<file path="config.mk">
export PLATFORM = ihp-sg13g2
export DESIGN_NAME = ijtag_scrambler
export DESIGN_NICKNAME = d
export VERILOG_FILES = /design/src/rtl/ijtag_scrambler.sv
export SDC_FILE = /design/constraint.sdc
export NUM_CORES = 1
export LEC_CHECK = 0
export BUFFER_PORTS_ARGS = -buffer_cell sg13g2_buf_2
export CAP_MARGIN = 25
export CORE_UTILIZATION = 45
export DETAILED_ROUTE_END_ITERATION = 6
export PLACE_DENSITY = 0.66
export SETUP_SLACK_MARGIN = 0.15
export SYNTH_ARGS = -nofsm -noshare
export SYNTH_HDL_FRONTEND = slang
export SYNTH_SLANG_ARGS = --single-unit
</file>
<file path="constraint.sdc">
create_clock -name clk -period 1.2 [get_ports clk]
set_clock_uncertainty 0.2 [all_clocks]
set_input_delay 0.18 -clock clk [delete_from_list [all_inputs] [get_ports clk]]
set_output_delay 0.18 -clock clk [all_outputs]
set_load 0.02 [all_outputs]
</file>
<file path="src/rtl/ijtag_scrambler.sv">
// Secure-IJTAG enable scrambler. It drives one-hot segment enables in permuted order.
// An LFSR-chosen swap reshuffles the permutation table at every epoch boundary.
module ijtag_scrambler #(
  parameter int unsigned SEL_WIDTH = 2,
  parameter int unsigned N_ENABLES = 4,
  parameter logic [15:0] SEED      = 16'hACE1
) (
  input  logic                 clk,
  input  logic                 reset,
  output logic [N_ENABLES-1:0] enables
);

  // An all-zero seed would lock the LFSR, so it is replaced by the default.
  localparam logic [15:0]          SEED_EFF = (SEED == 16'h0000) ? 16'hACE1 : SEED;
  localparam logic [15:0]          POLY     = 16'hB400;
  localparam logic [SEL_WIDTH-1:0] CNT_LAST = SEL_WIDTH'(N_ENABLES - 1);

  logic [SEL_WIDTH-1:0] perm_q [N_ENABLES];
  logic [SEL_WIDTH-1:0] perm_d [N_ENABLES];
  logic [SEL_WIDTH-1:0] cnt_q;
  logic [SEL_WIDTH-1:0] cnt_d;
  logic [15:0]          lfsr_q;
  logic [15:0]          lfsr_d;
  logic [N_ENABLES-1:0] enables_q;
  logic [N_ENABLES-1:0] enables_d;

  logic                 epoch_end;
  logic [SEL_WIDTH-1:0] cur_sel;
  logic [SEL_WIDTH-1:0] swap_a;
  logic [SEL_WIDTH-1:0] swap_b;
  logic [SEL_WIDTH-1:0] val_a;
  logic [SEL_WIDTH-1:0] val_b;
  logic                 swap_en;

  always_comb begin
    epoch_end = (cnt_q == CNT_LAST);
    cnt_d     = epoch_end ? '0 : cnt_q + SEL_WIDTH'(1);
    lfsr_d    = {1'b0, lfsr_q[15:1]} ^ (lfsr_q[0] ? POLY : 16'h0000);

    // The swap indices come from the LFSR value before this edge's step.
    swap_a  = lfsr_q[SEL_WIDTH-1:0];
    swap_b  = lfsr_q[2*SEL_WIDTH-1:SEL_WIDTH];
    swap_en = epoch_end && (swap_a != swap_b) &&
              (32'(swap_a) < N_ENABLES) && (32'(swap_b) < N_ENABLES);

    cur_sel = '0;
    val_a   = '0;
    val_b   = '0;
    for (int i = 0; i < N_ENABLES; i++) begin
      if (cnt_q == SEL_WIDTH'(i))  cur_sel = perm_q[i];
      if (swap_a == SEL_WIDTH'(i)) val_a   = perm_q[i];
      if (swap_b == SEL_WIDTH'(i)) val_b   = perm_q[i];
    end

    enables_d = '0;
    for (int i = 0; i < N_ENABLES; i++) begin
      enables_d[i] = (cur_sel == SEL_WIDTH'(i));
    end

    // The new table is first used at the start of the next epoch.
    for (int i = 0; i < N_ENABLES; i++) begin
      perm_d[i] = perm_q[i];
      if (swap_en && (swap_a == SEL_WIDTH'(i))) begin
        perm_d[i] = val_b;
      end else if (swap_en && (swap_b == SEL_WIDTH'(i))) begin
        perm_d[i] = val_a;
      end
    end
  end

  always_ff @(posedge clk) begin
    if (reset) begin
      enables_q <= '0;
      cnt_q     <= '0;
      lfsr_q    <= SEED_EFF;
      for (int i = 0; i < N_ENABLES; i++) begin
        perm_q[i] <= SEL_WIDTH'(i);
      end
    end else begin
      enables_q <= enables_d;
      cnt_q     <= cnt_d;
      lfsr_q    <= lfsr_d;
      for (int i = 0; i < N_ENABLES; i++) begin
        perm_q[i] <= perm_d[i];
      end
    end
  end

  assign enables = enables_q;

endmodule

</file>
# --- Yosys cells after proc, flatten, opt, wreduce, memory -nomap -nowiden ---
# Memories as Yosys holds them, arrays and structs flattened.
# Cells that the tools add are included.
totals:
  reg_bits: 22
  mem_bits_rw: 8
  inputBits: 2
  output_inout_bits: 4
  elab_cells: 65
  memories: 1
memory_table:
  columns: ["name", "words", "word_bits", "read_ports", "rd_clocked_by_memory_dff", "write_ports", "line", "text"]
  rows:
  - ["perm_q", 4, 2, 4, 0, 4, "18", "logic [SEL_WIDTH-1:0] perm_q [N_ENABLES];"]
classes:
  addsub: 1
  eq_ne: 13
  n_mux: 28
  bitwise_logic: 5
  reduce_logical: 14
ops:
  columns: ["op", "n"]
  rows:
  - ["2-to-1 mux 2 bit", 24]
  - ["== test 2 bit, second input constant", 8]
  - ["2-to-1 mux 16 bit", 1]
  - ["XOR 15 x 16 -> 16 bit", 1]
  - ["logical AND 1 bit", 9]
  - ["== test 2 x 1 -> 1 bit, second input constant", 4]
  - ["logical NOT 2 bit", 4]
  - ["bitwise OR 1 bit", 4]
  - ["2-to-1 mux 1 bit", 3]
  - ["adder 2 x 1 -> 2 bit, second input constant", 1]
  - ["!= test 2 bit", 1]
  - ["OR reduction 2 bit", 1]

# --- Longest topological paths before layout ---
# Gate-level depths: netlist of the first run.
depth:
  ltp_word: 8
  mapped_depth: 6
  mapped_depth_nobuf: 4

# --- Worst setup path before layout of the first run ---
# No wires, ideal clock.
synth_timing:
  path_kind: "flip-flop to flip-flop"
  from: "register lfsr_q[0]"
  to: "memory perm_q[3][1]"
  arrival_time_ns: 0.835
  t_required_ns: 0.879
  setup_slack_ns: 0.044
  path_stages_with_launch: 6
  period_less_slack_ns: 1.156
  cell_sequence: "dfrbpq_1 -> buf_8 -> mux4_1 -> a22oi_1 -> nor2b_1 -> or3_1"
synth_rtl:
  columns: ["item", "line", "text"]
  rows:
  - ["start: declaration", "22", "logic [15:0] lfsr_q;"]
  - ["start signal: assignment", "82", "lfsr_q <= lfsr_d;"]
  - ["end: declaration", "18", null]

==> results of run 1 <==
## report_power, final
group          switching, W  internal [W]  total [W]
Combinational     0.0000807     0.0000963   0.000177
Clock              0.000250      0.000307   0.000556
Sequential        0.0000184       0.00138    0.00140
Total              0.000349       0.00178    0.00213
## metal layers
metal	track usage [%]	wire (um)	vias to the layer above
Metal1	-	-	558
Metal2	12.3	1920	397
Metal3	6.94	1490	46
Metal4	0.304	281	0
Metal5	0	0	-
## metrics by stage
step                power (W)  hold slack, ns  cell area (um^2)
floorplan             0.00155          0.0464              2950
detailed placement    0.00157          0.0525              2900
CTS                   0.00214          0.0369              3180
finish                0.00213          0.0307              3210
global placement      0.00156          0.0512              2900
global route          0.00222          0.0387              3210
## synthesized netlist by cell type (all sizes together)
master | n | area, um^2
nor2 | 5 | 39.9
inv | 9 | 49.0
nand2 | 1 | 10.9
or3 | 5 | 63.5
dfrbpq | 30 | 1470
a21oi | 7 | 68.9
a221oi | 2 | 29.0
or2 | 9 | 83.5
and2 | 4 | 36.3
xnor2 | 6 | 87.1
tiehi | 1 | 7.26
nor2b | 17 | 158
a22oi | 6 | 65.1
nor3 | 2 | 18.1
a21o | 2 | 25.4
mux4 | 6 | 229
o21ai | 3 | 27.2
buf | 8 | 216
nand2b | 6 | 54.4
## cell families after synthesis
logic type | Yosys count | share of synthesized area, %
AND/OR/NAND/NOR | 49 | 17.0
flip-flops | 30 | 53.7
AO/OA/AOI/OAI | 20 | 7.88
buffers and inverters | 17 | 9.68
XOR/XNOR | 6 | 3.18
multiplexers | 6 | 8.35
other | 1 | 0.265
## timing repair
| item | CTS | global route |
|---|---|---|
| setup buffers | 10 | 1 |
| endpoints found under the hold margin | 2 | 0 |
| resized for setup | 5 | 6 |
| endpoints found under the setup margin | 10 | 10 |
| hold buffers | 1 | 0 |
| pin swaps | 11 | 4 |
## sequential cells by signal (all words and copies together), names as in the netlist
signal	cells
perm_q	8
lfsr_q	16
enables	4
cnt_q	2
## cell usage in the layout (no fill, tap or decap)
master          n
buf_8           2
nor2_2          1
a21o_1          2
a21oi_2         2
dfrbpq_1       25
nor2_1          4
or2_1           8
o21ai_1         3
buf_1          15
xnor2_1         6
inv_1          11
a221oi_1        2
nand2b_1        6
tiehi          30
or3_1           5
nor2b_1        11
nor3_1          2
nor2b_2         6
mux4_1          6
a22oi_1         6
nand2_2         1
a21oi_1         5
and2_1          4
buf_4          10
buf_2          13
dlygate4sd3_1   1
dfrbpq_2        5
or2_2           1
## final cells by class
| type | count | area [um^2] |
|---|---|---|
| clock buffers | 12 | 152 |
| tie cells | 30 | 218 |
| repair buffers | 29 | 283 |
| multi-input cells | 81 | 1020 |
| flip-flops and latches | 30 | 1480 |
| fillers | 328 | 2630 |
| clock inverters | 2 | 10.9 |
| inverters | 9 | 49.0 |
## how the worst min path moves through the flow
stage,to,cells past startpoint,from,slack [ns]
after global placement,lfsr_q[9],1,lfsr_q[10],0.05
after CTS,perm_q[2][1],2,reset,0.04
after detailed placement,lfsr_q[14],1,lfsr_q[15],0.05
after global routing,perm_q[2][1],2,reset,0.04
after floorplan,lfsr_q[14],1,lfsr_q[15],0.05
final,perm_q[2][1],2,reset,0.03
==> results.json, run 1 <==
{
  "routed_wl_um": 3680,
  "crit_start": "lfsr_q[0]",
  "slew_headroom_pct": 95.0,
  "layout-drive-gt1-share_pct": 21.2,
  "grt_antenna_before_repair": 0,
  "yosysSeqAreaShare_pct": 53.7,
  "path_cells": "mux4_1 -> a22oi_1 -> nor2b_2 -> or3_1",
  "cts_buffer_depth": 2,
  "avgSynthCellArea_um2": 21.2,
  "vias_per_cell": 5.19,
  "root_buffer": "buf_4",
  "cp_max_fo": 6,
  "pin_count": 6,
  "route.vias.total": 1001,
  "critPathKind": "register to register",
  "coreArea_um2": 5840,
  "cts-htree-levels": 3,
  "syn_to_final_growth_pct": 17.3,
  "drv_cap": 0,
  "drv_slew": 0,
  "cts_sinks": 30,
  "arrival_ns": 1.08,
  "slowest_delay_ns": 0.30,
  "syn_area_um2": 2740,
  "grt-ovfl-total": 0,
  "cp.required_ns": 1.11,
  "finalSetupTns_ns": 0,
  "critPathCapture": "perm_q[3][1]",
  "rsz0062_at_grt": "yes",
  "r2r.worst_path.cells": 4,
  "irDropWorstVdd_v": 0.00219,
  "reg2reg_to": "perm_q[3][1]",
  "synth.distinct_cells": 25,
  "dieWidth_um": 113,
  "placementRows": 20,
  "port_buffers": 5,
  "die_y_um": 113,
  "fanout_violations": 0,
  "reg2reg_slack_ns": 0.04,
  "post_layout_nonfiller_instances": 193,
  "p_per_area_nw_per_um2": 663,
  "syn_inst": 129,
  "ant_nets": 0,
  "min_path_type": "input port to register",
  "path_clk_slew_ns": 0.05,
  "start_util_pct": 46.9,
  "nets": 192,
  "setup_viol": 0,
  "grt_pass1_vias": 1033,
  "place_ws_ns": -0.0108,
  "crit_buf_inv": 0,
  "dr.pass1.iters": 4,
  "end_kind": "register",
  "cts_buffers": 9,
  "fin_util_pct": 55.0,
  "place_congestion": 0.436,
  "worstMarginPinSlew_ns": 0.126,
  "critPathSlowestCell": "mux4_1",
  "crit_cells": 4,
  "post-route-period-util_pct": 96.9,
  "dp_cells": 167,
  "clock_latency_ns": 0.22,
  "place_hpwl_um": 2440,
  "drc_errors": 0,
  "leakage_nw": 180,
  "hold_violations": 0,
  "grt_first_pass_wirelength_um": 6210,
  "wl_per_cell_um": 19.1,
  "diodes": 0,
  "die-area_um2": 12800,
  "period_needed_ns": 1.16,
  "ys_ff_latch": 30,
  "crit_family": "multiplexers",
  "setup_slack_ns": 0.0373,
  "crit_path_start_kind": "register",
  "status": "finished clean",
  "synth_warnings": 1,
  "grt_use_total_pct": 4.72,
  "regToRegStartpoint": "lfsr_q[0]",
  "cts_tree": "done",
  "drt_iter0_markers": 71,
  "grt_max_degree": 9,
  "fmax_ghz": 0.860,
  "nWellTaps": 0
}
No activity file was read; power rests on OpenSTA's default activity.
==> run 2, diff against run 1 <==
--- a/config.mk
+++ b/config.mk
@@ -9,7 +9,6 @@
 export CAP_MARGIN = 25
 export CORE_UTILIZATION = 45
 export DETAILED_ROUTE_END_ITERATION = 6
-export PLACE_DENSITY = 0.66
 export SETUP_SLACK_MARGIN = 0.15
 export SYNTH_ARGS = -nofsm -noshare
 export SYNTH_HDL_FRONTEND = slang
==> constraint.sdc (replaced) <==
create_clock -name clk -period 1.1 [get_ports clk]
set_clock_uncertainty 0.2 [all_clocks]
set_input_delay 0.22 -clock clk [delete_from_list [all_inputs] [get_ports clk]]
set_output_delay 0.22 -clock clk [all_outputs]
set_load 0.02 [all_outputs]
==> run 2 against run 1 <==
  * The run now ends with negative setup slack unresolved
  * Sequential power is 9% higher
  * Sequential share of layout area is 0.56 points lower
  * Flip-flop and latch count stayed put
  * First-iteration DRC count is 17% lower
  * Worst setup slack worse by 0.086 ns
  * Fmax is 1.2% higher
  * Global-route usage is 0.13 points lower
  * Highest routed layer unchanged
==> results.json, run 2 (same netlist as run 1, synthesis figures left out) <==
{
  "status": "finished with violations",
  "violations": "negative setup slack",
  "postCtsHoldBufs": 0,
  "dp_cells": 179,
  "irDropWorstVdd_v": 0.00320,
  "post_layout_nonfiller_instances": 196,
  "leakage_nw": 176,
  "setup_slack_ns": -0.0487,
  "hold_ws_ns": 0.0523,
  "grt_first_pass_wirelength_um": 6180,
  "fanout_violations": 0,
  "route.vias.total": 1021,
  "grt_antenna_before_repair": 0,
  "path_cells": "mux4_1 -> a22oi_1 -> inv_1 -> a21o_1",
  "final_cell_mix": "tiehi, dfrbpq_1, buf_1",
  "crit_path_start_kind": "register",
  "grt_use_total_pct": 4.59,
  "cp_max_fo": 4,
  "worstMarginPinSlew_ns": 0.126,
  "ant_nets": 0,
  "slowest_delay_ns": 0.31,
  "dieWidth_um": 113,
  "slew_headroom_pct": 95.0,
  "diodes": 0,
  "period_needed_ns": 1.15,
  "path_clk_slew_ns": 0.04,
  "nWellTaps": 0,
  "hold_violations": 0,
  "cts_buffers": 9,
  "drv_slew": 0,
  "multiInputGateArea_um2": 1020,
  "wl_per_cell_um": 18.9,
  "dr.pass1.iters": 4,
  "die-area_um2": 12800,
  "routed_wl_um": 3710,
  "p_sw_share_pct": 16.3,
  "place_hpwl_um": 2800,
  "placementRows": 20,
  "fmax_ghz": 0.871,
  "arrival_ns": 1.05,
  "rsz0062_at_grt": "yes",
  "layout_commonest_cell": "tiehi",
  "largest_register_ffs": 16,
  "cts_buffer_depth": 2,
  "p_per_area_nw_per_um2": 716,
  "cts_sinks": 30,
  "coreArea_um2": 5840,
  "syn_to_final_growth_pct": 18.9,
  "drt_iter0_markers": 59,
  "crit_family": "multiplexers",
  "setup_viol": 8,
  "crit_start": "lfsr_q[0]",
  "min_path_type": "register to register",
  "min_from": "lfsr_q[10]",
  "power_frac_comb_pct": 8.8,
  "die_y_um": 113,
  "top_register": "lfsr_q",
  "register_area_um2": 1480,
  "critPathKind": "register to register",
  "cell_internal_pwr_w": 0.00195,
  "clock_latency_ns": 0.22,
  "grt_max_degree": 9,
  "fillers": 334,
  "post-route-period-util_pct": 104,
  "critPathSlowestCell": "mux4_1",
  "p_sw_w": 0.000381,
  "end_kind": "register",
  "drc_errors": 0,
  "layout-drive-gt1-share_pct": 20.9,
  "crit_buf_inv": 1,
  "cts_tree": "done",
  "pin_count": 6,
  "start_util_pct": 46.9,
  "fin_util_pct": 55.7,
  "regToRegStartpoint": "lfsr_q[0]",
  "grt_pass1_vias": 1115,
  "place_congestion": 0.445,
  "grt-ovfl-total": 0,
  "clkPwrFrac_pct": 25.7,
  "cts-htree-levels": 3,
  "nets": 195,
  "root_buffer": "buf_4",
  "cp.required_ns": 1.00,
  "drv_cap": 0,
  "pwr-share-seq_pct": 65.4,
  "port_buffers": 5,
  "vias_per_cell": 5.21
}
[run 2: cell types whose count changed in the layout (fill, tap and decap cells not counted), sizes merged]
| cell | change |
|---|---|
| dlygate4sd3 | -1 |
| buf | +4 |
[run 2: worst paths after layout]
path | endpoint | slack, ns | cells after the start
setup / recovery | perm_q[1][1] | -0.05 | 4
hold / removal | lfsr_q[9] | 0.05 | 1
setup reg to reg | perm_q[1][1] | -0.05 | 4
hold reg to reg | lfsr_q[9] | 0.05 | 1
[run 2: worst reg2reg max path, stage delays in order, from the launching register on]
cell	delay, ns
dfrbpq_2	0.23
mux4_1	0.31
a22oi_1	0.12
inv_1	0.06
a21o_1	0.11
[run 2: repair_timing]
action,in CTS,in global routing
setup endpoints to repair,15,15
pin swaps,13,6
resized for setup,8,5
gates cloned,0,0
setup buffers,2,1
[run 2: stage by stage]
stage / TNS, ns / setup slack (ns) / total power [W] / instance area (um^2)
after floorplan: -0.0163 / -0.0108 / 0.00169 / 2960
after global placement: -0.0262 / -0.0153 / 0.00172 / 3030
after detailed placement: -0.187 / -0.0396 / 0.00173 / 3030
after CTS: -0.171 / -0.0358 / 0.00234 / 3240
after global routing: -0.574 / -0.0888 / 0.00242 / 3260
final: -0.223 / -0.0487 / 0.00233 / 3260
[run 2: metal layers]
metal | up-vias | part of all wire [%] | GRT usage [%] | wire length [um]
Metal5 | - | 0 | 0 | 0
Metal4 | 0 | 2.3 | 0 | 86
Metal3 | 16 | 39 | 6.59 | 1460
Metal2 | 440 | 58 | 12.5 | 2170
Metal1 | 565 | - | - | -
[run 2: cell type report]
cell class	instances	area share, %
inverter	9	1.56
tie	30	6.69
timing repair buffer	32	9.98
sequential	30	45.5
clock buffer	12	4.68
clock inverter	2	0.334
multi-input combinational	81	31.3
[run 2: power groups by stage]
| stage | clock (W) | combinational, W | sequential (W) |
|---|---|---|---|
| 3_3_place_gp | 0 | 0.000184 | 0.00154 |
| 5_1_grt | 0.000669 | 0.000224 | 0.00153 |
| 4_1_cts | 0.000616 | 0.000198 | 0.00152 |
| 3_5_place_dp | 0 | 0.000188 | 0.00154 |
| 2_1_floorplan | 0 | 0.000151 | 0.00154 |
| 6_report | 0.000600 | 0.000205 | 0.00152 |
==> run 3, diff against run 2 <==
--- a/config.mk
+++ b/config.mk
@@ -9,6 +9,7 @@
 export CAP_MARGIN = 25
 export CORE_UTILIZATION = 45
 export DETAILED_ROUTE_END_ITERATION = 6
+export MAX_ROUTING_LAYER = Metal4
 export SETUP_SLACK_MARGIN = 0.15
 export SYNTH_ARGS = -nofsm -noshare
 export SYNTH_HDL_FRONTEND = slang
==> run 3 against run 2 <==
  * Final cell count is the same
  * Combinational power is essentially flat
  * Final area is the same
  * First-iteration DRC count grew 5.1%
  * Largest cell class unchanged
  * Critical path depth is the same
  * Critical endpoint unchanged
  * The run still ends with negative setup slack unresolved
  * Utilization is the same
  * Total power shrank 0.10%
  * Clock power is essentially flat
  * Via count grew 0.39%
  * Hold slack lost 0.00085 ns
  * Worst setup slack gained 0.013 ns
  * Highest routed layer unchanged
  * Die area is the same
==> results.json, run 3 (same netlist as run 1, synthesis figures left out) <==
{
  "die-area_um2": 12800,
  "drc_errors": 0,
  "cts-htree-levels": 3,
  "wl_metal4_um": 164,
  "leakage_nw": 176,
  "routed_wl_um": 3670,
  "hold_violations": 0,
  "clock_latency_ns": 0.22,
  "route.vias.total": 1025,
  "post_layout_nonfiller_instances": 196,
  "dr_wl_metal3_um": 1420,
  "wl_per_cell_um": 18.7,
  "reg2reg_to": "perm_q[1][1]",
  "grt_antenna_before_repair": 0,
  "syn_to_final_growth_pct": 18.9,
  "fmax_ghz": 0.880,
  "layout_commonest_cell": "tiehi",
  "diodes": 0,
  "top_register": "lfsr_q",
  "period_needed_ns": 1.14,
  "grt_max_degree": 9,
  "grt-ovfl-total": 0,
  "cp.required_ns": 1.00,
  "cts_buffers": 9,
  "final_cell_mix": "tiehi, dfrbpq_1, buf_1",
  "place_ws_ns": -0.0396,
  "p_per_area_nw_per_um2": 715,
  "nets": 195,
  "status": "finished with violations",
  "hold_path_depth": 1,
  "setup_slack_ns": -0.0361,
  "dp_cells": 179,
  "r2r.worst_path.cells": 4,
  "dieWidth_um": 113,
  "dr.pass1.iters": 4,
  "arrival_ns": 1.04,
  "regToRegStartpoint": "lfsr_q[2]",
  "irDropWorstVdd_v": 0.00320,
  "pin_count": 6,
  "cp_max_fo": 5,
  "fanout_violations": 0,
  "holdPathEnd": "lfsr_q[9]",
  "drv_slew": 0,
  "finalPower_w": 0.00233,
  "post-route-period-util_pct": 103,
  "root_buffer": "buf_4",
  "drv_cap": 0,
  "layout-drive-gt1-share_pct": 20.9,
  "place_hpwl_um": 2800,
  "worstMarginPinSlew_ns": 0.124,
  "wl_metal2_um": 2080,
  "ant_nets": 0,
  "placementRows": 20,
  "slew_headroom_pct": 95.1,
  "die_y_um": 113,
  "grt_first_pass_wirelength_um": 6230,
  "grt_use_total_pct": 6.39,
  "grt_pass1_vias": 1115,
  "min_from": "lfsr_q[10]",
  "postCtsHoldBufs": 0,
  "vias_per_cell": 5.23,
  "crit_path_start_kind": "register",
  "drt_iter0_markers": 62,
  "rsz0062_at_grt": "yes",
  "largest_register_ffs": 16,
  "nWellTaps": 0,
  "place_congestion": 0.544,
  "start_util_pct": 46.9,
  "min_path_type": "register to register",
  "cts_tree": "done",
  "end_kind": "register",
  "reg2reg_slack_ns": -0.04,
  "port_buffers": 5,
  "cts_buffer_depth": 2,
  "setup_viol": 8,
  "coreArea_um2": 5840,
  "critPathKind": "register to register",
  "violations": "negative setup slack",
  "highest_layer": "Metal4",
  "cts_sinks": 30,
  "path_clk_slew_ns": 0.04
}
run 3: stage by stage:
step | cell area [um^2] | setup TNS (ns) | hold WS [ns] | utilization (%)
finish | 3260 | -0.166 | 0.0514 | 55.7
global route | 3260 | -0.574 | 0.0623 | 55.7
CTS | 3240 | -0.171 | 0.0555 | 55.4
detailed placement | 3030 | -0.187 | 0.0511 | 51.8
global placement | 3030 | -0.0262 | 0.0493 | 51.8
floorplan | 2960 | -0.0163 | 0.0464 | -
run 3: area by class of cell:
cell class                 count  area (um^2)
clock buffer                  12          152
clock inverter                 2         10.9
fill                         334         2590
inverter                       9         50.8
multi-input combinational     81         1020
sequential                    30         1480
tie                           30          218
timing repair buffer          32          325
run 3: what timing repair did:
action / CTS / global route
resized for setup: 8 / 5
setup buffers: 2 / 1
setup endpoints to repair: 15 / 15
pin swaps: 13 / 6
run 3: where the power goes:
group | switching, W | internal [W]
Combinational | 0.0000950 | 0.000109
Clock | 0.000264 | 0.000334
Sequential | 0.0000193 | 0.00150
run 3: how the worst max path moves through the flow:
| stage | startpoint | endpoint | slack [ns] | cells after the start |
|---|---|---|---|---|
| after floorplan | lfsr_q[0] | perm_q[2][1] | -0.01 | 5 |
| after global placement | lfsr_q[2] | perm_q[0][0] | -0.02 | 4 |
| after detailed placement | lfsr_q[0] | perm_q[1][1] | -0.04 | 6 |
| after CTS | lfsr_q[0] | perm_q[1][1] | -0.04 | 4 |
| after global routing | lfsr_q[2] | perm_q[0][0] | -0.09 | 4 |
| final | lfsr_q[2] | perm_q[1][1] | -0.04 | 4 |
run 3: worst max-delay path: stages (launching register included):
cell and delay (ns):
dfrbpq_2 0.23, mux4_1 0.30, a22oi_1 0.12, inv_1 0.06, a21o_1 0.11
run 3: per-layer routing:
| metal | up-vias | global-route usage (%) |
|---|---|---|
| Metal5 | - | - |
| Metal4 | 0 | 0 |
| Metal3 | 30 | 6.59 |
| Metal2 | 431 | 12.5 |
| Metal1 | 564 | - |
